This design was run with modified .lib files in place of the original ASAP7 PDK's. Gate delays, capacitances and power were changed (see the excerpt below), so these are not the results of the original ASAP7. The PDK's .lef, .gds and wire RC files are unchanged.

`src/rtl/dma_rd_tag_mgr.sv`:
```
// ============================================================================
// Module   : dma_rd_tag_mgr
// Brief    : DMA read-tag allocator (lowest free tag first) with flush/drain
//            handshake. Optional double-free checker: DMA_TAG_CHK_EN.
// Revision : 1.0 - initial release
// ============================================================================
`default_nettype none

module dma_rd_tag_mgr #(
  parameter int TAG_NUM = 64,
  parameter int TAG_LOG = 6
) (
  input  logic               dma_clk,
  input  logic               rst_n,
  output logic               o_alloc_valid,
  output logic [TAG_LOG-1:0] o_alloc_tag,
  input  logic               i_alloc_ready,
  input  logic               i_rel_valid,
  input  logic [TAG_LOG-1:0] i_rel_tag,
  input  logic               i_flush_req,
  output logic               o_flush_done,
  output logic [TAG_LOG:0]   o_used_cnt,
  output logic               o_err_double_free
);

  typedef enum logic [1:0] {
    ST_RUN   = 2'd0,
    ST_DRAIN = 2'd1,
    ST_DONE  = 2'd2,
    ST_HOLD  = 2'd3
  } state_t;

  state_t               r_state;
  state_t               w_state_nxt;
  logic [TAG_NUM-1:0]   r_free_vec;
  logic [TAG_NUM-1:0]   w_free_nxt;
  logic [TAG_LOG:0]     r_used_cnt;
  logic [TAG_LOG:0]     w_used_nxt;
  logic [TAG_LOG-1:0]   w_lowest;
  logic                 w_alloc_fire;
  logic                 w_rel_dec;

  // Scan from the top so the last hit is the lowest set bit.
  always_comb begin
    w_lowest = '0;
    for (int i = TAG_NUM - 1; i >= 0; i--) begin
      if (r_free_vec[i]) w_lowest = TAG_LOG'(i);
    end
  end

  assign o_alloc_tag   = w_lowest;
  assign o_alloc_valid = (r_state == ST_RUN) && (|r_free_vec);
  assign o_flush_done  = (r_state == ST_DONE);
  assign o_used_cnt    = r_used_cnt;
  assign w_alloc_fire  = o_alloc_valid & i_alloc_ready;

`ifdef DMA_TAG_CHK_EN
  logic w_rel_illegal;
  logic r_err;

  assign w_rel_illegal = i_rel_valid & (r_free_vec[i_rel_tag] | (r_used_cnt == '0));
  assign w_rel_dec     = i_rel_valid & ~w_rel_illegal;

  always_ff @(posedge dma_clk or negedge rst_n) begin
    if (!rst_n)             r_err <= 1'b0;
    else if (w_rel_illegal) r_err <= 1'b1;
  end

  assign o_err_double_free = r_err;
`else
  assign w_rel_dec         = i_rel_valid & (r_used_cnt != '0);
  assign o_err_double_free = 1'b0;
`endif

  // Allocation is applied after release so that a same-tag collision leaves the tag taken.
  always_comb begin
    w_free_nxt = r_free_vec;
    if (i_rel_valid)  w_free_nxt[i_rel_tag] = 1'b1;
    if (w_alloc_fire) w_free_nxt[w_lowest]  = 1'b0;
  end

  always_comb begin
    w_used_nxt = r_used_cnt;
    case ({w_alloc_fire, w_rel_dec})
      2'b10:   w_used_nxt = r_used_cnt + 1'b1;
      2'b01:   w_used_nxt = r_used_cnt - 1'b1;
      default: w_used_nxt = r_used_cnt;
    endcase
  end

  always_comb begin
    w_state_nxt = r_state;
    case (r_state)
      ST_RUN:   if (i_flush_req)        w_state_nxt = ST_DRAIN;
      ST_DRAIN: if (w_used_nxt == '0)   w_state_nxt = ST_DONE;
      ST_DONE:  w_state_nxt = i_flush_req ? ST_HOLD : ST_RUN;
      ST_HOLD:  if (!i_flush_req)       w_state_nxt = ST_RUN;
      default:  w_state_nxt = ST_RUN;
    endcase
  end

  always_ff @(posedge dma_clk or negedge rst_n) begin
    if (!rst_n) begin
      r_state    <= ST_RUN;
      r_free_vec <= '1;
      r_used_cnt <= '0;
    end else begin
      r_state    <= w_state_nxt;
      r_free_vec <= w_free_nxt;
      r_used_cnt <= w_used_nxt;
    end
  end

endmodule

`default_nettype wire

```
`config.mk`:
```
export PLATFORM = asap7
export DESIGN_NAME = dma_rd_tag_mgr
export DESIGN_NICKNAME = d
export VERILOG_FILES = /design/src/rtl/dma_rd_tag_mgr.sv
export SDC_FILE = /design/constraint.sdc
export NUM_CORES = 1
export LEC_CHECK = 0
export ABC_AREA = 1
export BC_NLDM_LIB_FILES = /design/modified/asap7sc7p5t_AO_RVT_FF_nldm_211120.lib /design/modified/asap7sc7p5t_INVBUF_RVT_FF_nldm_220122.lib /design/modified/asap7sc7p5t_OA_RVT_FF_nldm_211120.lib /design/modified/asap7sc7p5t_SIMPLE_RVT_FF_nldm_211120.lib /design/modified/asap7sc7p5t_SEQ_RVT_FF_nldm_220123.lib
export BUFFER_PORTS_ARGS = -buffer_cell BUFx4_ASAP7_75t_R
export CORE_ASPECT_RATIO = 1.4
export CORE_MARGIN = 1
export CORE_UTILIZATION = 55
export CORNER = BC
export DETAILED_ROUTE_END_ITERATION = 12
export GPL_TIMING_DRIVEN = 0
export PLACE_DENSITY = 0.85
export SKIP_LAST_GASP = 1
export SYNTH_ARGS = -nofsm -noshare
export SYNTH_HDL_FRONTEND = slang
export SYNTH_SLANG_ARGS = --single-unit
```
`constraint.sdc`:
```
# times in ps, capacitances in fF
create_clock -name dma_clk -period 1475 [get_ports dma_clk]
set_clock_uncertainty 10 [all_clocks]
set_input_delay 295 -clock dma_clk [delete_from_list [all_inputs] [get_ports dma_clk]]
set_output_delay 295 -clock dma_clk [all_outputs]
set_load 1 [all_outputs]
```
`asap7_excerpts/config.mk`:
```
# Excerpt of asap7/config.mk
# The design's config.mk overrides what is set with ?=.
export DONT_USE_CELLS          = *x1p*_ASAP7* *xp*_ASAP7*
export DONT_USE_CELLS          += SDF* ICG*
export IO_PLACER_H             ?= M4
export IO_PLACER_V             ?= M5
export MIN_ROUTING_LAYER       ?= M2
export MIN_CLK_ROUTING_LAYER   ?= M4
export MAX_ROUTING_LAYER       ?= M7
```
`asap7_excerpts/tech.lef`:
```
# Excerpt of asap7/lef/asap7_tech_1x_201209.lef
LAYER M2
  TYPE ROUTING ;
  DIRECTION HORIZONTAL ;
  WIDTH 0.018 ;
  PITCH 0.045 0.036 ;
END M2
LAYER M3
  TYPE ROUTING ;
  DIRECTION VERTICAL ;
  PITCH 0.036 ;
  WIDTH 0.018 ;
END M3
LAYER M4
  TYPE ROUTING ;
  DIRECTION HORIZONTAL ;
  PITCH 0.048 ;
  WIDTH 0.024 ;
END M4
LAYER M5
  TYPE ROUTING ;
  DIRECTION VERTICAL ;
  PITCH 0.048 ;
  WIDTH 0.024 ;
END M5
LAYER M6
  TYPE ROUTING ;
  DIRECTION HORIZONTAL ;
  PITCH 0.064 ;
  WIDTH 0.032 ;
END M6
LAYER M7
  TYPE ROUTING ;
  DIRECTION VERTICAL ;
  PITCH 0.064 ;
  WIDTH 0.032 ;
  TYPE ROUTING ;
  DIRECTION VERTICAL ;
END M7
# Excerpt of asap7/lef/asap7sc7p5t_28_R_1x_220121a.lef
SITE asap7sc7p5t
  CLASS CORE ;
  SIZE 0.054 BY 0.270 ;
END asap7sc7p5t
```
`asap7_excerpts/setRC.tcl`:
```
# Excerpt of asap7/setRC.tcl
# kohm/um and fF/um, for estimates until the routed wires are extracted.
set_layer_rc -layer M2 -resistance 4.62311E-02 -capacitance 1.84542E-01
set_layer_rc -layer M3 -resistance 3.63251E-02 -capacitance 1.53955E-01
set_layer_rc -layer M4 -resistance 2.03083E-02 -capacitance 1.89434E-01
set_layer_rc -layer M5 -resistance 1.93005E-02 -capacitance 1.71593E-01
set_layer_rc -layer M6 -resistance 1.18619E-02 -capacitance 1.76146E-01
set_layer_rc -layer M7 -resistance 1.25311E-02 -capacitance 1.47030E-01
set_wire_rc -signal -resistance 3.23151E-02 -capacitance 1.73323E-01
set_wire_rc -clock -resistance 5.13971E-02 -capacitance 1.44549E-01
```
`asap7_excerpts/modified/cells.lib`:
```
/* Modified .lib (not the original ASAP7 values) */
/* Excerpt of the modified library that the flow read. It holds, for a selection of cell families,
   the type with the most total area after synthesis of the first run. It also covers part of the
   worst setup path after layout of the first run. Some of that path's arcs have their delay table,
   with only the index points near the path's slews and loads. Further tables are examples, with
   their first few index points only. Units and nominal conditions, the same in each file, are given
   once. Everything else is left out. */
/* /design/modified/asap7sc7p5t_AO_RVT_FF_nldm_211120.lib (modified) */
library (asap7sc7p5t_AO_RVT_FF_nldm_211120) {
  delay_model : table_lookup;
  capacitive_load_unit (1,ff);
  leakage_power_unit : "1pW";
  time_unit : "1ps";
  voltage_unit : "1V";
  nom_voltage : 0.77;
  lu_table_template (delay_template_7x7_x1) {
    variable_1 : input_net_transition;
    variable_2 : total_output_net_capacitance;
  }
  power_lut_template (power_template_7x7_x1) {
    variable_1 : input_transition_time;
    variable_2 : total_output_net_capacitance;
  }
  cell (AO21x1_ASAP7_75t_R) {
    area : 0.08748;
    leakage_power () {
      value : 109.08;
    }
    pin (Y) {
      direction : output;
      function : "(A1 * A2) + (B)";
      max_capacitance : 46.08;
      internal_power () {
        related_pin : "B";
        when : "(!A1 * !A2)";
        rise_power (power_template_7x7_x1) {
          index_1 ("5, 10, 20");
          index_2 ("0.72, 1.44");
          values ( \
            "0.0859485, 0.0899919", \
            "0.0818216, 0.0851488", \
            "0.0794052, 0.0824212" \
          );
        }
      }
    }
    pin (A1) {
      direction : input;
      capacitance : 0.81221;
      rise_capacitance : 0.81221;
      fall_capacitance : 0.801192;
    }
    pin (A2) {
      direction : input;
      capacitance : 0.830767;
      rise_capacitance : 0.830767;
      fall_capacitance : 0.830541;
    }
    pin (B) {
      direction : input;
      capacitance : 0.831147;
      rise_capacitance : 0.821132;
      fall_capacitance : 0.831147;
    }
  }
  cell (AOI21x1_ASAP7_75t_R) {
    area : 0.11664;
    pin (Y) {
      direction : output;
      function : "(!A1 * !B) + (!A2 * !B)";
      max_capacitance : 23.04;
      timing () {
        related_pin : "A2";
        timing_sense : negative_unate;
        timing_type : combinational;
        cell_rise (delay_template_7x7_x1) {
          index_1 ("10, 20, 40");
          index_2 ("0.36, 0.72, 1.44, 2.88, 5.76");
          values ( \
            "8.69742, 9.82852, 11.9423, 16.0841, 24.2689", \
            "10.5223, 11.8546, 14.2969, 18.7744, 27.0402", \
            "13.1638, 14.7693, 17.728, 22.9382, 32.1703" \
          );
        }
      }
    }
    pin (A1) {
      direction : input;
      capacitance : 1.62412;
      rise_capacitance : 1.6025;
      fall_capacitance : 1.62412;
    }
    pin (A2) {
      direction : input;
      capacitance : 1.4276;
      rise_capacitance : 1.42638;
      fall_capacitance : 1.4276;
    }
    pin (B) {
      direction : input;
      capacitance : 1.62652;
      rise_capacitance : 1.62652;
      fall_capacitance : 1.62326;
    }
  }
}
/* /design/modified/asap7sc7p5t_INVBUF_RVT_FF_nldm_220122.lib (modified) */
library (asap7sc7p5t_INVBUF_RVT_FF_nldm_211120) {
  lu_table_template (delay_template_7x7_x1) {
    variable_1 : input_net_transition;
    variable_2 : total_output_net_capacitance;
  }
  cell (BUFx12f_ASAP7_75t_R) {
    area : 0.26244;
    leakage_power () {
      value : 370.521;
    }
    pin (Y) {
      direction : output;
      function : "A";
      max_capacitance : 368.64;
    }
    pin (A) {
      direction : input;
      capacitance : 2.36759;
      rise_capacitance : 2.36759;
      fall_capacitance : 2.36319;
    }
  }
  cell (BUFx4_ASAP7_75t_R) {
    area : 0.10206;
    pin (Y) {
      direction : output;
      function : "A";
      max_capacitance : 184.32;
      timing () {
        related_pin : "A";
        timing_sense : positive_unate;
        timing_type : combinational;
        cell_fall (delay_template_7x7_x1) {
          index_1 ("5, 10");
          index_2 ("2.88, 5.76, 11.52");
          values ( \
            "18.7578, 21.2973, 25.5134", \
            "20.2484, 22.8344, 27.0657" \
          );
        }
      }
    }
    pin (A) {
      direction : input;
      capacitance : 0.529589;
      rise_capacitance : 0.529589;
      fall_capacitance : 0.529155;
    }
  }
  cell (INVx1_ASAP7_75t_R) {
    area : 0.04374;
    leakage_power () {
      value : 47.9458;
    }
    pin (Y) {
      direction : output;
      function : "!A";
      max_capacitance : 46.08;
      timing () {
        related_pin : "A";
        timing_sense : negative_unate;
        timing_type : combinational;
        cell_fall (delay_template_7x7_x1) {
          index_1 ("5, 10, 20");
          index_2 ("0.72, 1.44");
          values ( \
            "4.7405, 6.44258", \
            "5.96953, 8.01608", \
            "7.51581, 10.2618" \
          );
        }
      }
    }
    pin (A) {
      direction : input;
      capacitance : 0.683716;
      rise_capacitance : 0.683678;
      fall_capacitance : 0.683716;
    }
  }
}
/* /design/modified/asap7sc7p5t_OA_RVT_FF_nldm_211120.lib (modified) */
library (asap7sc7p5t_OA_RVT_FF_nldm_211120) {
  lu_table_template (delay_template_7x7_x1) {
    variable_1 : input_net_transition;
    variable_2 : total_output_net_capacitance;
  }
  power_lut_template (power_template_7x7_x1) {
    variable_1 : input_transition_time;
    variable_2 : total_output_net_capacitance;
  }
  cell (OA31x2_ASAP7_75t_R) {
    area : 0.2187;
    leakage_power () {
      value : 94.5893;
    }
    pin (Y) {
      direction : output;
      function : "(A1 * B1) + (A2 * B1) + (A3 * B1)";
      max_capacitance : 92.16;
      internal_power () {
        related_pin : "B1";
        when : "(!A1 * !A2 * A3)";
        rise_power (power_template_7x7_x1) {
          index_1 ("5, 10");
          index_2 ("1.44, 2.88, 5.76");
          values ( \
            "0.146996, 0.151621, 0.158425", \
            "0.144579, 0.149127, 0.155945" \
          );
        }
      }
    }
    pin (A1) {
      direction : input;
      capacitance : 1.12339;
      rise_capacitance : 1.10254;
      fall_capacitance : 1.12339;
    }
    pin (A2) {
      direction : input;
      capacitance : 1.12834;
      rise_capacitance : 1.11004;
      fall_capacitance : 1.12834;
    }
    pin (A3) {
      direction : input;
      capacitance : 1.33249;
      rise_capacitance : 1.33249;
      fall_capacitance : 1.33066;
    }
    pin (B1) {
      direction : input;
      capacitance : 0.639589;
      rise_capacitance : 0.639589;
      fall_capacitance : 0.630936;
    }
  }
  cell (OAI21x1_ASAP7_75t_R) {
    area : 0.11664;
    pin (Y) {
      direction : output;
      function : "(!A1 * !A2) + (!B)";
      max_capacitance : 46.08;
      timing () {
        related_pin : "A2";
        timing_sense : negative_unate;
        timing_type : combinational;
        cell_rise (delay_template_7x7_x1) {
          index_1 ("5, 10, 20");
          index_2 ("11.52, 23.04");
          values ( \
            "25.643, 46.9453", \
            "26.5551, 47.8681", \
            "28.3315, 49.6637" \
          );
        }
      }
    }
    pin (A1) {
      direction : input;
      capacitance : 1.42509;
      rise_capacitance : 1.42509;
      fall_capacitance : 1.40866;
    }
    pin (A2) {
      direction : input;
      capacitance : 1.24076;
      rise_capacitance : 1.23925;
      fall_capacitance : 1.24076;
    }
    pin (B) {
      direction : input;
      capacitance : 1.58572;
      rise_capacitance : 1.58501;
      fall_capacitance : 1.58572;
    }
  }
}
/* /design/modified/asap7sc7p5t_SIMPLE_RVT_FF_nldm_211120.lib (modified) */
library (asap7sc7p5t_SIMPLE_RVT_FF_nldm_250407) {
  lu_table_template (delay_template_7x7) {
    variable_1 : input_net_transition;
    variable_2 : total_output_net_capacitance;
  }
  cell (AND2x2_ASAP7_75t_R) {
    area : 0.08748;
    pin (Y) {
      direction : output;
      function : "(A * B)";
      max_capacitance : 92.16;
      timing () {
        related_pin : "A";
        timing_sense : positive_unate;
        timing_type : combinational;
        cell_fall (delay_template_7x7) {
          index_1 ("10, 20");
          index_2 ("1.44, 2.88");
          values ( \
            "14.6759, 16.684", \
            "17.636, 19.6451" \
          );
        }
      }
    }
    pin (A) {
      direction : input;
      capacitance : 0.684288;
      rise_capacitance : 0.684288;
      fall_capacitance : 0.670626;
    }
    pin (B) {
      direction : input;
      capacitance : 0.698183;
      rise_capacitance : 0.697128;
      fall_capacitance : 0.698183;
    }
  }
  cell (AND3x1_ASAP7_75t_R) {
    area : 0.08748;
    cell_leakage_power : 72.2202;
    leakage_power () {
      value : 72.2202;
    }
    pin (Y) {
      direction : output;
      function : "(A * B * C)";
      max_capacitance : 46.08;
    }
    pin (A) {
      direction : input;
      capacitance : 0.79052;
      rise_capacitance : 0.789431;
      fall_capacitance : 0.79052;
    }
    pin (B) {
      direction : input;
      capacitance : 0.741061;
      rise_capacitance : 0.741061;
      fall_capacitance : 0.727544;
    }
    pin (C) {
      direction : input;
      capacitance : 0.780955;
      rise_capacitance : 0.780955;
      fall_capacitance : 0.766508;
    }
  }
  cell (FAx1_ASAP7_75t_R) {
    area : 0.20412;
    cell_leakage_power : 196.331;
    leakage_power () {
      value : 196.331;
    }
    pin (CON) {
      direction : output;
      function : "(!A * !B) + (!A * !CI) + (!B * !CI)";
      max_capacitance : 46.08;
      timing () {
        related_pin : "A";
        timing_sense : negative_unate;
        timing_type : combinational;
        cell_rise (delay_template_7x7) {
          index_1 ("5, 10, 20");
          index_2 ("0.72, 1.44, 2.88");
          values ( \
            "10.2537, 13.013, 18.471", \
            "11.2423, 14.0109, 19.4851", \
            "13.0508, 15.8192, 21.3072" \
          );
        }
      }
    }
    pin (SN) {
      direction : output;
      function : "(A * B * !CI) + (A * !B * CI) + (!A * B * CI) + (!A * !B * !CI)";
      max_capacitance : 46.08;
    }
    pin (A) {
      direction : input;
      capacitance : 2.04328;
      rise_capacitance : 2.04328;
      fall_capacitance : 2.0414;
    }
    pin (B) {
      direction : input;
      capacitance : 2.24198;
      rise_capacitance : 2.23871;
      fall_capacitance : 2.24198;
    }
    pin (CI) {
      direction : input;
      capacitance : 1.65129;
      rise_capacitance : 1.64904;
      fall_capacitance : 1.65129;
    }
  }
  cell (NAND2x1_ASAP7_75t_R) {
    area : 0.08748;
    cell_leakage_power : 62.7996;
    leakage_power () {
      value : 62.7996;
    }
    pin (Y) {
      direction : output;
      function : "(!A) + (!B)";
      max_capacitance : 46.08;
      timing () {
        related_pin : "A";
        timing_sense : negative_unate;
        timing_type : combinational;
        cell_rise (delay_template_7x7) {
          index_1 ("5, 10");
          index_2 ("0.72, 1.44");
          values ( \
            "9.46103, 11.9038", \
            "11.4607, 13.918" \
          );
        }
      }
    }
    pin (A) {
      direction : input;
      capacitance : 1.20846;
      rise_capacitance : 1.20846;
      fall_capacitance : 1.17075;
    }
    pin (B) {
      direction : input;
      capacitance : 1.21022;
      rise_capacitance : 1.20841;
      fall_capacitance : 1.21022;
    }
  }
  cell (NOR2x1_ASAP7_75t_R) {
    area : 0.08748;
    cell_leakage_power : 34.4047;
    leakage_power () {
      value : 34.4047;
    }
    pin (Y) {
      direction : output;
      function : "(!A * !B)";
      max_capacitance : 46.08;
      timing () {
        related_pin : "A";
        timing_sense : negative_unate;
        timing_type : combinational;
        cell_rise (delay_template_7x7) {
          index_1 ("5, 10");
          index_2 ("0.72, 1.44, 2.88");
          values ( \
            "7.00172, 8.95111, 12.7639", \
            "8.25938, 10.271, 14.1028" \
          );
        }
      }
    }
    pin (A) {
      direction : input;
      capacitance : 1.15481;
      rise_capacitance : 1.11592;
      fall_capacitance : 1.15481;
    }
    pin (B) {
      direction : input;
      capacitance : 1.17044;
      rise_capacitance : 1.17044;
      fall_capacitance : 1.16836;
    }
  }
  cell (OR5x1_ASAP7_75t_R) {
    area : 0.11664;
    cell_leakage_power : 65.3419;
    leakage_power () {
      value : 65.3419;
    }
    pin (Y) {
      direction : output;
      function : "(A) + (B) + (C) + (D) + (E)";
      max_capacitance : 46.08;
      timing () {
        related_pin : "A";
        timing_sense : positive_unate;
        timing_type : combinational;
        cell_rise (delay_template_7x7) {
          index_1 ("5, 10, 20");
          index_2 ("0.72, 1.44");
          values ( \
            "14.5279, 17.1236", \
            "16.3688, 18.9641", \
            "19.4141, 22.0372" \
          );
        }
      }
    }
    pin (A) {
      direction : input;
      capacitance : 0.748889;
      rise_capacitance : 0.748889;
      fall_capacitance : 0.746376;
    }
    pin (B) {
      direction : input;
      capacitance : 0.689671;
      rise_capacitance : 0.674631;
      fall_capacitance : 0.689671;
    }
    pin (C) {
      direction : input;
      capacitance : 0.687026;
      rise_capacitance : 0.671256;
      fall_capacitance : 0.687026;
    }
    pin (D) {
      direction : input;
      capacitance : 0.687562;
      rise_capacitance : 0.670567;
      fall_capacitance : 0.687562;
    }
    pin (E) {
      direction : input;
      capacitance : 0.741377;
      rise_capacitance : 0.723299;
      fall_capacitance : 0.741377;
    }
  }
  cell (TIEHIx1_ASAP7_75t_R) {
    area : 0.04374;
    cell_leakage_power : 1.06376;
    leakage_power () {
      value : 1.06376;
    }
    pin (H) {
      direction : output;
      function : "1";
    }
  }
  cell (XOR2x2_ASAP7_75t_R) {
    area : 0.16038;
    cell_leakage_power : 156.143;
    leakage_power () {
      value : 156.143;
    }
    pin (Y) {
      direction : output;
      function : "(A * !B) + (!A * B)";
      max_capacitance : 92.16;
      timing () {
        related_pin : "A";
        timing_sense : non_unate;
        timing_type : combinational;
        cell_rise (delay_template_7x7) {
          index_1 ("5, 10");
          index_2 ("1.44, 2.88");
          values ( \
            "23.7056, 26.3587", \
            "25.2114, 27.8687" \
          );
        }
      }
    }
    pin (A) {
      direction : input;
      capacitance : 1.15516;
      rise_capacitance : 1.06571;
      fall_capacitance : 1.15516;
    }
    pin (B) {
      direction : input;
      capacitance : 1.25482;
      rise_capacitance : 1.25482;
      fall_capacitance : 1.24723;
    }
  }
}
/* /design/modified/asap7sc7p5t_SEQ_RVT_FF_nldm_220123.lib (modified) */
library (asap7sc7p5t_SEQ_RVT_FF_nldm_220123) {
  lu_table_template (delay_template_7x7) {
    variable_1 : input_net_transition;
    variable_2 : total_output_net_capacitance;
  }
  power_lut_template (passive_power_template_7x1) {
    variable_1 : input_transition_time;
  }
  cell (DFFASRHQNx1_ASAP7_75t_R) {
    area : 0.37908;
    leakage_power () {
      value : 158.257;
    }
    pin (QN) {
      direction : output;
      function : "IQN";
      max_capacitance : 46.08;
      timing () {
        related_pin : "CLK";
        timing_sense : non_unate;
        timing_type : rising_edge;
        cell_fall (delay_template_7x7) {
          index_1 ("10, 20, 40");
          index_2 ("1.44, 2.88");
          values ( \
            "28.9648, 33.3232", \
            "30.894, 35.2584", \
            "33.7553, 38.1133" \
          );
        }
      }
    }
    pin (CLK) {
      direction : input;
      capacitance : 0.442774;
      rise_capacitance : 0.442774;
      fall_capacitance : 0.442603;
      internal_power () {
        when : "(!D * !RESETN * !SETN * !QN)";
        rise_power (passive_power_template_7x1) {
          index_1 ("5, 10");
          values ( \
            "0.28767, 0.283508" \
          );
        }
      }
    }
    pin (D) {
      direction : input;
      capacitance : 0.548618;
      rise_capacitance : 0.548618;
      fall_capacitance : 0.54605;
    }
    pin (RESETN) {
      direction : input;
      capacitance : 0.70656;
      rise_capacitance : 0.70656;
      fall_capacitance : 0.704267;
    }
    pin (SETN) {
      direction : input;
      capacitance : 1.02472;
      rise_capacitance : 1.02266;
      fall_capacitance : 1.02472;
    }
    ff (IQN,IQNN) {
      clear : "!SETN";
      clocked_on : "CLK";
      next_state : "!D";
      preset : "!RESETN";
    }
  }
}
```
Results with the modified .lib:
Word level (Yosys, flattened, before mapping). Cells that the tools add are included.

Bits in read-only memories: 0. Memories: 0. Latch bits: 0. Register bits after elaboration: 73. Output and inout bits: 16. Memory bits (writable): 0. Bits of input ports: 11.

$add $sub $neg: 2. Reductions and logical operators: 8. Shifts and indexed selects: 0. Equal/unequal tests: 8. Divide/modulo/power cells: 0. Bitwise operators: 5. Multipliers: 0. Order comparisons: 4. Mux-type cells: 76.

Operators with widths (number): $mux W6 (64); $mux W64 (2); $and A64 B64 Y64 (1); $not A64 Y64 (1); $or A64 B64 Y64 (1); $reduce_or A64 Y1 (1); $lt A6 B7 Y1 const B (2); $pmux W7 S2 (1); $demux W1 S6 (2); $ge A6 B1 Y1 const B (2); $mux W2 (4); $pmux W2 S4 (1); $add A7 B1 Y7 const B (1); $logic_not A7 Y1 (1); $reduce_bool A7 Y1 (1); $sub A7 B1 Y7 const B (1); $eq A2 B2 Y1 const B (3); $ne A2 B2 Y1 const B (3); $eq A2 B1 Y1 const B (2); $logic_and A1 B1 Y1 (3); $reduce_and A3 Y1 (1); $and A1 B1 Y1 (2); $logic_not A2 Y1 (1); $mux W1 (2).

Logic depth before layout (Yosys ltp). Gate-level depths: netlist of the first run.

Word-level depth: 71. Mapped depth: 36.

Worst setup path after synthesis of the first run. No wires, ideal clock.

Kind: register to output. Start point: register r_free_vec[62]. End point: output port o_alloc_tag[0]. Slack: 787.4 ps. Arrival: 382.6 ps. Path buffers: 1. Stages on the path, launching flop included: 37. Cells stage by stage: DFFASRHQNx1 INVx2 OAI21x1 INVx2 OAI21x1 AOI21x1 OAI21x1 AOI21x1 OAI21x1 AOI21x1 OAI21x1 AOI21x1 OAI21x1 AOI21x1 OAI21x1 AOI21x1 OAI21x1 AOI21x1 OAI21x1 AOI21x1 OAI21x1 AOI21x1 OAI21x1 AOI21x1 OAI21x1 AOI21x1 OAI21x1 AOI21x1 OAI21x1 AOI21x1 OAI21x1 AOI21x1 OAI21x1 AND2x2 OAI21x1 BUFx12f INVx1.

Longest elaborated chain between the ends: 63.

Ends and longest elaborated chain: start: declaration (line 35) `logic [TAG_NUM-1:0] r_free_vec;`; start signal: assignment (line 109) `r_free_vec <= w_free_nxt;`; $mux W6 (63 in series) (line 47) `if (r_free_vec[i]) w_lowest = TAG_LOG'(i);`; end: declaration (line 16) `output logic [TAG_LOG-1:0] o_alloc_tag,`.

No other way between the ends.

Worst setup path in the final report of the first run. Ends and elaborated chain as after synthesis.

Cells and area after synthesis of the first run, for the excerpt's cell types.
Instances and area: DFFASRHQNx1 (number 73, area of all instances 27.673 um2); AO21x1 (number 82, area of all instances 7.173 um2); OA31x2 (number 32, area of all instances 6.998 um2); OAI21x1 (number 58, area of all instances 6.765 um2); INVx1 (number 143, area of all instances 6.255 um2); AND3x1 (number 30, area of all instances 2.624 um2); AND2x2 (number 26, area of all instances 2.274 um2); NAND2x1 (number 22, area of all instances 1.925 um2); AOI21x1 (number 16, area of all instances 1.866 um2); XOR2x2 (number 6, area of all instances 0.962 um2); BUFx12f (number 3, area of all instances 0.787 um2); NOR2x1 (number 8, area of all instances 0.700 um2); OR5x1 (number 4, area of all instances 0.467 um2); FAx1 (number 2, area of all instances 0.408 um2); TIEHIx1 (number 1, area of all instances 0.044 um2); types not in the excerpt (10) (number 51, area of all instances 5.380 um2); total (number 557, area of all instances 72.302 um2).

Cell delays on the worst setup path of the routed design of the first run. With extracted wires. A load is pins plus wire; the timer also models wire resistance, so a delay can differ from the table's value at that load.

Kind: register to output. Clock arrival at the launching flip-flop: 45.9 ps.

Arc by arc: DFFASRHQNx1 (timing arc CLK to QN, transitions rise to fall, wire delay to the input 0.0 ps, input slew 16.5 ps, fanout 2, load capacitance 2.44 fF, arc delay 33.0 ps, arrival at the output 78.9 ps); INVx2 (timing arc A to Y, transitions fall to rise, wire delay to the input 0.4 ps, input slew 17.4 ps, fanout 2, load capacitance 2.31 fF, arc delay 9.5 ps, arrival at the output 88.8 ps); OAI21x1 (timing arc A2 to Y, transitions rise to fall, wire delay to the input 0.1 ps, input slew 11.6 ps, fanout 1, load capacitance 1.37 fF, arc delay 6.3 ps, arrival at the output 95.2 ps); INVx2 (timing arc A to Y, transitions fall to rise, wire delay to the input 0.1 ps, input slew 11.0 ps, fanout 1, load capacitance 1.32 fF, arc delay 6.3 ps, arrival at the output 101.7 ps); OAI21x1 (timing arc A2 to Y, transitions rise to fall, wire delay to the input 0.1 ps, input slew 7.1 ps, fanout 1, load capacitance 1.60 fF, arc delay 6.1 ps, arrival at the output 107.8 ps); AOI21x1 (timing arc A2 to Y, transitions fall to rise, wire delay to the input 0.2 ps, input slew 10.7 ps, fanout 1, load capacitance 1.41 fF, arc delay 12.0 ps, arrival at the output 119.9 ps); OAI21x1 (timing arc A2 to Y, transitions rise to fall, wire delay to the input 0.1 ps, input slew 18.8 ps, fanout 1, load capacitance 1.57 fF, arc delay 7.5 ps, arrival at the output 127.5 ps); AOI21x1 (timing arc A2 to Y, transitions fall to rise, wire delay to the input 0.1 ps, input slew 11.2 ps, fanout 1, load capacitance 1.52 fF, arc delay 12.4 ps, arrival at the output 140.1 ps); OAI21x1 (timing arc A2 to Y, transitions rise to fall, wire delay to the input 0.2 ps, input slew 18.4 ps, fanout 1, load capacitance 1.50 fF, arc delay 7.3 ps, arrival at the output 147.5 ps); AOI21x1 (timing arc A2 to Y, transitions fall to rise, wire delay to the input 0.1 ps, input slew 10.9 ps, fanout 1, load capacitance 1.36 fF, arc delay 11.9 ps, arrival at the output 159.5 ps); OAI21x1 (timing arc A2 to Y, transitions rise to fall, wire delay to the input 0.1 ps, input slew 17.3 ps, fanout 1, load capacitance 1.56 fF, arc delay 7.3 ps, arrival at the output 166.9 ps); AOI21x1 (timing arc A2 to Y, transitions fall to rise, wire delay to the input 0.1 ps, input slew 11.1 ps, fanout 1, load capacitance 1.36 fF, arc delay 11.9 ps, arrival at the output 179.0 ps); [14 not listed]; OAI21x1 (timing arc A2 to Y, transitions rise to fall, wire delay to the input 0.3 ps, input slew 18.7 ps, fanout 1, load capacitance 1.54 fF, arc delay 7.4 ps, arrival at the output 327.3 ps); AOI21x1 (timing arc A2 to Y, transitions fall to rise, wire delay to the input 0.1 ps, input slew 11.1 ps, fanout 1, load capacitance 1.28 fF, arc delay 11.7 ps, arrival at the output 339.2 ps); OAI21x1 (timing arc A2 to Y, transitions rise to fall, wire delay to the input 0.1 ps, input slew 17.0 ps, fanout 1, load capacitance 1.55 fF, arc delay 7.2 ps, arrival at the output 346.4 ps); AOI21x1 (timing arc A2 to Y, transitions fall to rise, wire delay to the input 0.1 ps, input slew 11.2 ps, fanout 1, load capacitance 1.68 fF, arc delay 12.8 ps, arrival at the output 359.4 ps); OAI21x1 (timing arc A2 to Y, transitions rise to fall, wire delay to the input 0.3 ps, input slew 19.4 ps, fanout 1, load capacitance 1.58 fF, arc delay 7.5 ps, arrival at the output 367.2 ps); AOI21x1 (timing arc A2 to Y, transitions fall to rise, wire delay to the input 0.1 ps, input slew 10.7 ps, fanout 1, load capacitance 1.27 fF, arc delay 11.6 ps, arrival at the output 379.0 ps); OAI21x1 (timing arc A2 to Y, transitions rise to fall, wire delay to the input 0.1 ps, input slew 16.7 ps, fanout 2, load capacitance 2.57 fF, arc delay 8.7 ps, arrival at the output 387.8 ps); AND2x2 (timing arc A to Y, transitions fall to fall, wire delay to the input 0.2 ps, input slew 14.6 ps, fanout 1, load capacitance 1.46 fF, arc delay 16.0 ps, arrival at the output 404.0 ps); OAI21x1 (timing arc A2 to Y, transitions fall to rise, wire delay to the input 0.1 ps, input slew 6.6 ps, fanout 6, load capacitance 11.66 fF, arc delay 24.7 ps, arrival at the output 428.8 ps); BUFx12f (timing arc A to Y, transitions rise to rise, wire delay to the input 2.8 ps, input slew 56.9 ps, fanout 10, load capacitance 12.84 fF, arc delay 22.1 ps, arrival at the output 453.8 ps); INVx1 (timing arc A to Y, transitions rise to fall, wire delay to the input 3.2 ps, input slew 15.9 ps, fanout 1, load capacitance 0.54 fF, arc delay 6.3 ps, arrival at the output 463.2 ps); BUFx4 (timing arc A to Y, transitions fall to fall, wire delay to the input 0.0 ps, input slew 6.9 ps, fanout 1, load capacitance 1.19 fF, arc delay 17.8 ps, arrival at the output 481.0 ps).

Arrival: 481.1 ps. Required time: 1170.0 ps. Slack: 688.9 ps.

Results with the modified .lib:
==> impl_results.md, run 1 <==
- Main area contributors after synthesis: DFFASRHQNx1, AO21x1, OA31x2
- Post-CTS Setup Bufs: 0
- Nets: 677
- Final Cycle Share: 53.3%
- Worst-path clk slew: 17 ps
- Pin count of the biggest net entering global routing: 74
- CTS Buf Count: 9
- Routed wire length: 1600 µm
- Max_slew headroom: 42.4%
- Cell variety after synth: 25
- Outcome: finished, final reports clean
- Power density cells: 3910 mW/mm²
- FF+latch count, synth: 73
- Seq/Total Area, Yosys: 38.3%
- Largest stage delay on the critical path: 33 ps
- Yosys top cell area share: 38.3%
- Final Hold Fails: 0
- Yosys top cell by area: DFFASRHQNx1
- Clock Latency Late Sink: 47 ps
- Area of placed instances: 80.8 µm²
- Htree depth: 3
- Worst VDD drop: 1.37 mV
- Num Clock Sinks: 73
- Clk buf depth: 2
- Layout cell share with drive strength beyond 1: 20.0%
- Crit path kind: reg -> out
- Synth Instances: 557
- PortBufs: 24
- Mean Syn Cell Area: 0.130 µm²
- Synth warn: 1
- GRT Overall Usage: 10.9%
- RSZ-0062 raised after global routing: false
- CTS tree: done
- Critical path data arrival time: 481 ps
- Area Growth Syn to Fin: 14.1%
- Critical-path maximum fanout: 10
- Wire per inst: 2.08 µm
- Max Freq: 1270 MHz
- Hold buffer count at cts: 0
- Pins Over Slew Limit: 0
- Crit. End Element: output port
- Row count: 49
- Final instance area: 82.5 µm²
- Starting DRC count in detailed routing: 137
- Worst Hold Class: reg -> reg
- Die height: 15.6 µm
- Dpl hpwl: 1160 µm
- Die area: 182 µm²
- Setup_tns: 0 ps
- Ys async rst share: 100%
- Die Wd: 11.7 µm
- Most Frequent Cell on Critical Path: OAI21x1
- Critical Path Start: r_free_vec[62]$_DFF_PN1_
- Max Cap Viol: 0
- Commonest non-fill, non-tap cells in the layout: INVx1, AO21x1, DFFASRHQNx1, TIEHIx1, OAI21x1
- Core Region: 127 µm²
- GR Overflow Total: 0
- DR vias: 5,394
- Syn Std Cell Area: 72.3 µm²
- CP required: 1170 ps
- CP startpoint kind: flop
- Leakage: 35.8 nW
- Vias in the first global route: 4,968
- Pre-antenna DRT Iters: 4
- Commonest non-fill, non-tap cell in the layout: INVx1
- Worst Tran Pin Value: 184 ps
- Period minus WS final: 786 ps
- Initial Util: 56.9%
- Synth Flop Type: DFFASRHQNx1
- Critical R2R Launch: r_free_vec[62]$_DFF_PN1_
- Routed Antenna Nets: 0
- I/O pin cnt: 27
- # setup viols final: 0
- Placer Congestion: 0.611
- Cts repair resizes: 0
- Hold Crit Start: r_state[1]$_DFFE_PN0P_
- Ant diodes: 0
- First-pass GRT wire length: 2510 µm
- DRC: 0
- CTS root buf: BUFx4
- CP max stage cell: DFFASRHQNx1
- Vias per std cell: 7.03
## path summary, 6_finish.rpt
path                       slack (ps)  cells past startpoint                       end
max                               689                     37            o_alloc_tag[0]
min                                23                      1    r_state[1]$_DFFE_PN0P_
max reg2reg                      1027                     36  r_free_vec[37]$_DFF_PN1_
min reg2reg                        23                      1    r_state[1]$_DFFE_PN0P_
max in group asynchronous        1115                      1   r_free_vec[3]$_DFF_PN1_
min in group asynchronous         277                      1    r_state[0]$_DFFE_PN0P_
## where the power goes
group,internal (W),leakage [nW],total [W],switching (W)
registers,0.0000763,6.89,0.0000985,0.0000222
logic,0.0000623,27.8,0.000178,0.000115
clock network,0.0000206,1.09,0.0000463,0.0000256
total,0.000159,35.8,0.000322,0.000163
## critical path, delay by kind of cell, from the launching register on
family | cells | cell delay, ps
buffers and inverters | 5 | 62
flip-flops | 1 | 33
AND/OR/NAND/NOR | 1 | 16
AO/OA/AOI/OAI | 31 | 313
## through the flow
step	std cells	utilization [%]	total power (W)	setup slack (ps)	hold slack (ps)
after CTS	767	64.9	0.000321	693	23.3
final	767	64.9	0.000322	689	23.3
after detailed placement	751	63.5	0.000276	742	23.2
after global routing	767	64.9	0.000333	667	24.8
after global placement	751	63.5	0.000273	747	22.5
after floorplan	629	-	0.000242	787	21.2
## per-layer routing
| metal | share of wire [%] | track usage [%] | routed length, µm | up-vias |
|---|---|---|---|---|
| M4 | 14 | 2.34 | 216 | 50 |
| M5 | 2.9 | 3.14 | 47 | 0 |
| M2 | 28 | 23.4 | 453 | 2928 |
| M1 | - | - | - | 1990 |
| M7 | 0 | 0 | 0 | - |
| M3 | 55 | 24.1 | 878 | 426 |
| M6 | 0 | 0 | 0 | 0 |
## cell families (layout without fill, tap and decap cells)
group                    after synthesis  count (layout)  share of synthesized area, %
adder cells (fa/ha/maj)                2               2                         0.565
other                                  2              74                         0.121
buffers and inverters                157             197                          11.3
XOR/XNOR                               6               6                          1.33
flip-flops                            73              73                          38.3
AND/OR/NAND/NOR                      113             113                          14.4
AO/OA/AOI/OAI                        204             204                          34.0
## cell usage after synthesis (8+ instances only)
cell type    instances
AND3x1              30
AOI21x1             16
OAI21x1             58
OA31x2              32
INVx1              143
AO21x1              82
AND2x2              26
NOR2x1               8
OA211x2             12
DFFASRHQNx1         73
AND4x1              17
NAND2x1             22
## final cells by class
type,instances,area [µm²]
sequential,73,27.7
multi-input combinational,325,36.4
timing repair buffer,24,2.45
inverter,145,6.37
clock inverter,5,0.306
tie,74,3.24
buffer,12,1.81
tap,98,2.86
clock buffer,11,1.41
fill,656,44.7
## sequential cells by signal, indices dropped and copies added (netlist names)
register / cells
r_free_vec: 64
o_used_cnt: 7
r_state: 2
(Power assumes the default switching activity.)
==> inputs of run 2 (changes only) <==
--- a/config.mk
+++ b/config.mk
@@ -14,7 +14,7 @@
 export CORNER = BC
 export DETAILED_ROUTE_END_ITERATION = 12
 export GPL_TIMING_DRIVEN = 0
-export PLACE_DENSITY = 0.85
+export PLACE_DENSITY = 0.88
 export SKIP_LAST_GASP = 1
 export SYNTH_ARGS = -nofsm -noshare
 export SYNTH_HDL_FRONTEND = slang
==> constraint.sdc (replaced) <==
# times in ps, capacitances in fF
create_clock -name dma_clk -period 670 [get_ports dma_clk]
set_clock_uncertainty 10 [all_clocks]
set_input_delay 134 -clock dma_clk [delete_from_list [all_inputs] [get_ports dma_clk]]
set_output_delay 134 -clock dma_clk [all_outputs]
set_load 1 [all_outputs]
Results with the modified .lib:
==> run 2 against run 1 <==
  * Critical path depth is the same
  * Wire length grew 0.69%
  * Die area is the same
  * Critical endpoint unchanged
  * Largest power group unchanged
  * Clock power grew to 2.5 times the previous value
  * Combinational power grew 120%
  * Register-to-register slack lost 810 ps
  * Worst hold slack lost 0.70 ps
  * Sequential share of layout area shrank 0.15 points
  * Sequential power grew 120%
  * Total power grew 130%
  * Design area grew 0.44%
  * Clock-buffer cell count grew 2
  * Highest routed layer is now M6
==> impl_results.md, run 2 (same netlist as run 1, synthesis figures left out) <==
- Outcome: finished, final reports clean
- Setup_tns: 0 ps (unchanged)
- Period minus WS final: 623 ps
- Die area: 182 µm² (unchanged)
- GR Layer Usage M2: 22.7% (-0.70 points)
- Vias per std cell: 7.12 (+1.2%)
- Ant diodes: 0 (unchanged)
- Top reg by flops: r_free_vec
- Largest stage delay on the critical path: 33 ps (about the same)
- PortBufs: 24 (unchanged)
- Final Hold Fails: 0 (unchanged)
- Row count: 49 (unchanged)
- Fillers: 640 (-2.4%)
- Initial Util: 56.9% (unchanged)
- # setup viols final: 0 (unchanged)
- Max Freq: 1600 MHz
- Worst-path clk slew: 17 ps (about the same)
- Routed Antenna Nets: 0 (unchanged)
- Htree depth: 3 (unchanged)
- RSZ-0062 raised after global routing: false
- Placer Congestion: 0.592 (-3.2%)
- Die Wd: 11.7 µm (unchanged)
- M3 WL: 913 µm (+4.0%)
- Starting DRC count in detailed routing: 127 (-7.3%)
- Critical-path maximum fanout: 10 (unchanged)
- CTS Buf Count: 9 (unchanged)
- Worst Tran Pin Value: 169 ps (-15.4 ps)
- Gr busiest metal: M3
- DRC: 0 (unchanged)
- Max Cap Viol: 0 (unchanged)
- Clk buf depth: 2 (unchanged)
- Crit. End Element: output port
- Max_slew headroom: 47.2% (+4.8 points)
- Nets: 677 (unchanged)
- CTS tree: done
- Routed wire length: 1610 µm (+0.69%)
- Final Cycle Share: 93.1%
- GRT Overall Usage: 10.9% (-0.050 points)
- Pins Over Slew Limit: 0 (unchanged)
- M3 Use GR: 25.0% (+0.99 points)
- Cts repair resizes: 0 (unchanged)
- Leakage: 36.0 nW (+0.61%)
- Crit path kind: reg -> out
- Post-CTS Setup Bufs: 0 (unchanged)
- Commonest non-fill, non-tap cells in the layout: INVx1, AO21x1, DFFASRHQNx1, TIEHIx1, OAI21x1
- Power density cells: 8780 mW/mm² (+120%)
- WL M2: 463 µm (+2.2%)
- Core Util, Final: 65.1% (+0.29 points)
- Worst Hold Class: reg -> reg
- Wire per inst: 2.10 µm (+0.69%)
- Area Growth Syn to Fin: 14.6%
- Commonest non-fill, non-tap cell in the layout: INVx1
- CP max stage cell: DFFASRHQNx1
- DR vias: 5,461 (+1.2%)
- First-pass GRT wire length: 2510 µm (-0.24%)
- CP startpoint kind: flop
- WL M4: 190 µm (-12%)
- I/O pin cnt: 27 (unchanged)
- Critical path data arrival time: 479 ps (-2 ps)
- CTS root buf: BUFx4
- Pin count of the biggest net entering global routing: 74 (unchanged)
- CP required: 526 ps (-644 ps)
- Vias in the first global route: 5,025 (+1.1%)
- Num Clock Sinks: 73 (unchanged)
- Pre-antenna DRT Iters: 4 (unchanged)
- Most Frequent Cell on Critical Path: OAI21x1
- Largest register FFs: 64 (unchanged)
- Layout cell share with drive strength beyond 1: 20.0% (unchanged)
- Dpl hpwl: 1170 µm (+0.29%)
- Clock Latency Late Sink: 47 ps (about the same)
- Core Region: 127 µm² (unchanged)
- GR Overflow Total: 0 (unchanged)
- Worst VDD drop: 2.73 mV (+100%)
- M4 usage: 2.15% (-0.20 points)
- Hold buffer count at cts: 0 (unchanged)
- Die height: 15.6 µm (unchanged)
[run 2: layout make-up]
class                      instances  area (µm²)  share of cell area [%]
tap                               98        2.86                    3.45
sequential                        73        27.7                    33.4
timing repair buffer              24        2.45                    2.96
clock buffer                      13        1.91                    2.31
inverter                         145        6.37                    7.69
buffer                            12        1.81                    2.18
multi-input combinational        325        36.4                    43.9
tie                               74        3.24                    3.91
clock inverter                     3       0.175                   0.211
[run 2: layer usage]
metal  vias up  part of all wire [%]
M1        1990                     -
M2        2984                    29
M3         438                    57
M4          47                    12
M5           2                   2.2
M6           0                  0.19
M7           -                     0
[run 2: path summary, 6_finish.rpt]
path                                               start                        to  slack [ps]  depth (start not counted)
worst max-delay path            r_free_vec[62]$_DFF_PN1_            o_alloc_tag[0]          47                         37
worst min-delay path              r_state[1]$_DFFE_PN0P_    r_state[1]$_DFFE_PN0P_          23                          1
worst max register to register  r_free_vec[63]$_DFF_PN1_    r_state[0]$_DFFE_PN0P_         216                         21
worst min register to register    r_state[1]$_DFFE_PN0P_    r_state[1]$_DFFE_PN0P_          23                          1
max in group asynchronous                          rst_n  r_free_vec[15]$_DFF_PN1_         474                          1
min in group asynchronous                          rst_n    r_state[1]$_DFFE_PN0P_         122                          1
[run 2: where the power goes]
group          switching, W  internal, W  total, W  leakage, nW
clock             0.0000563    0.0000609  0.000117         1.31
sequential        0.0000500     0.000168  0.000218         6.89
combinational      0.000255     0.000137  0.000392         27.8
[run 2: per-stage QoR]
step	instances	power (W)	cell area [µm²]	setup WS, ps	hold WS, ps
floorplan	629	0.000533	75.5	143	21.2
global placement	751	0.000600	80.8	103	22.5
detailed placement	751	0.000606	80.8	101	22.7
CTS	767	0.000722	82.8	50.4	22.8
global route	767	0.000747	82.8	31.8	23.4
finish	767	0.000728	82.8	46.5	22.6
[run 2: critical path, delay by kind of cell (launching register included)]
family                 cells  cell delay, ps
flip-flops                 1              33
AND/OR/NAND/NOR            1              16
AO/OA/AOI/OAI             31             312
buffers and inverters      5              63
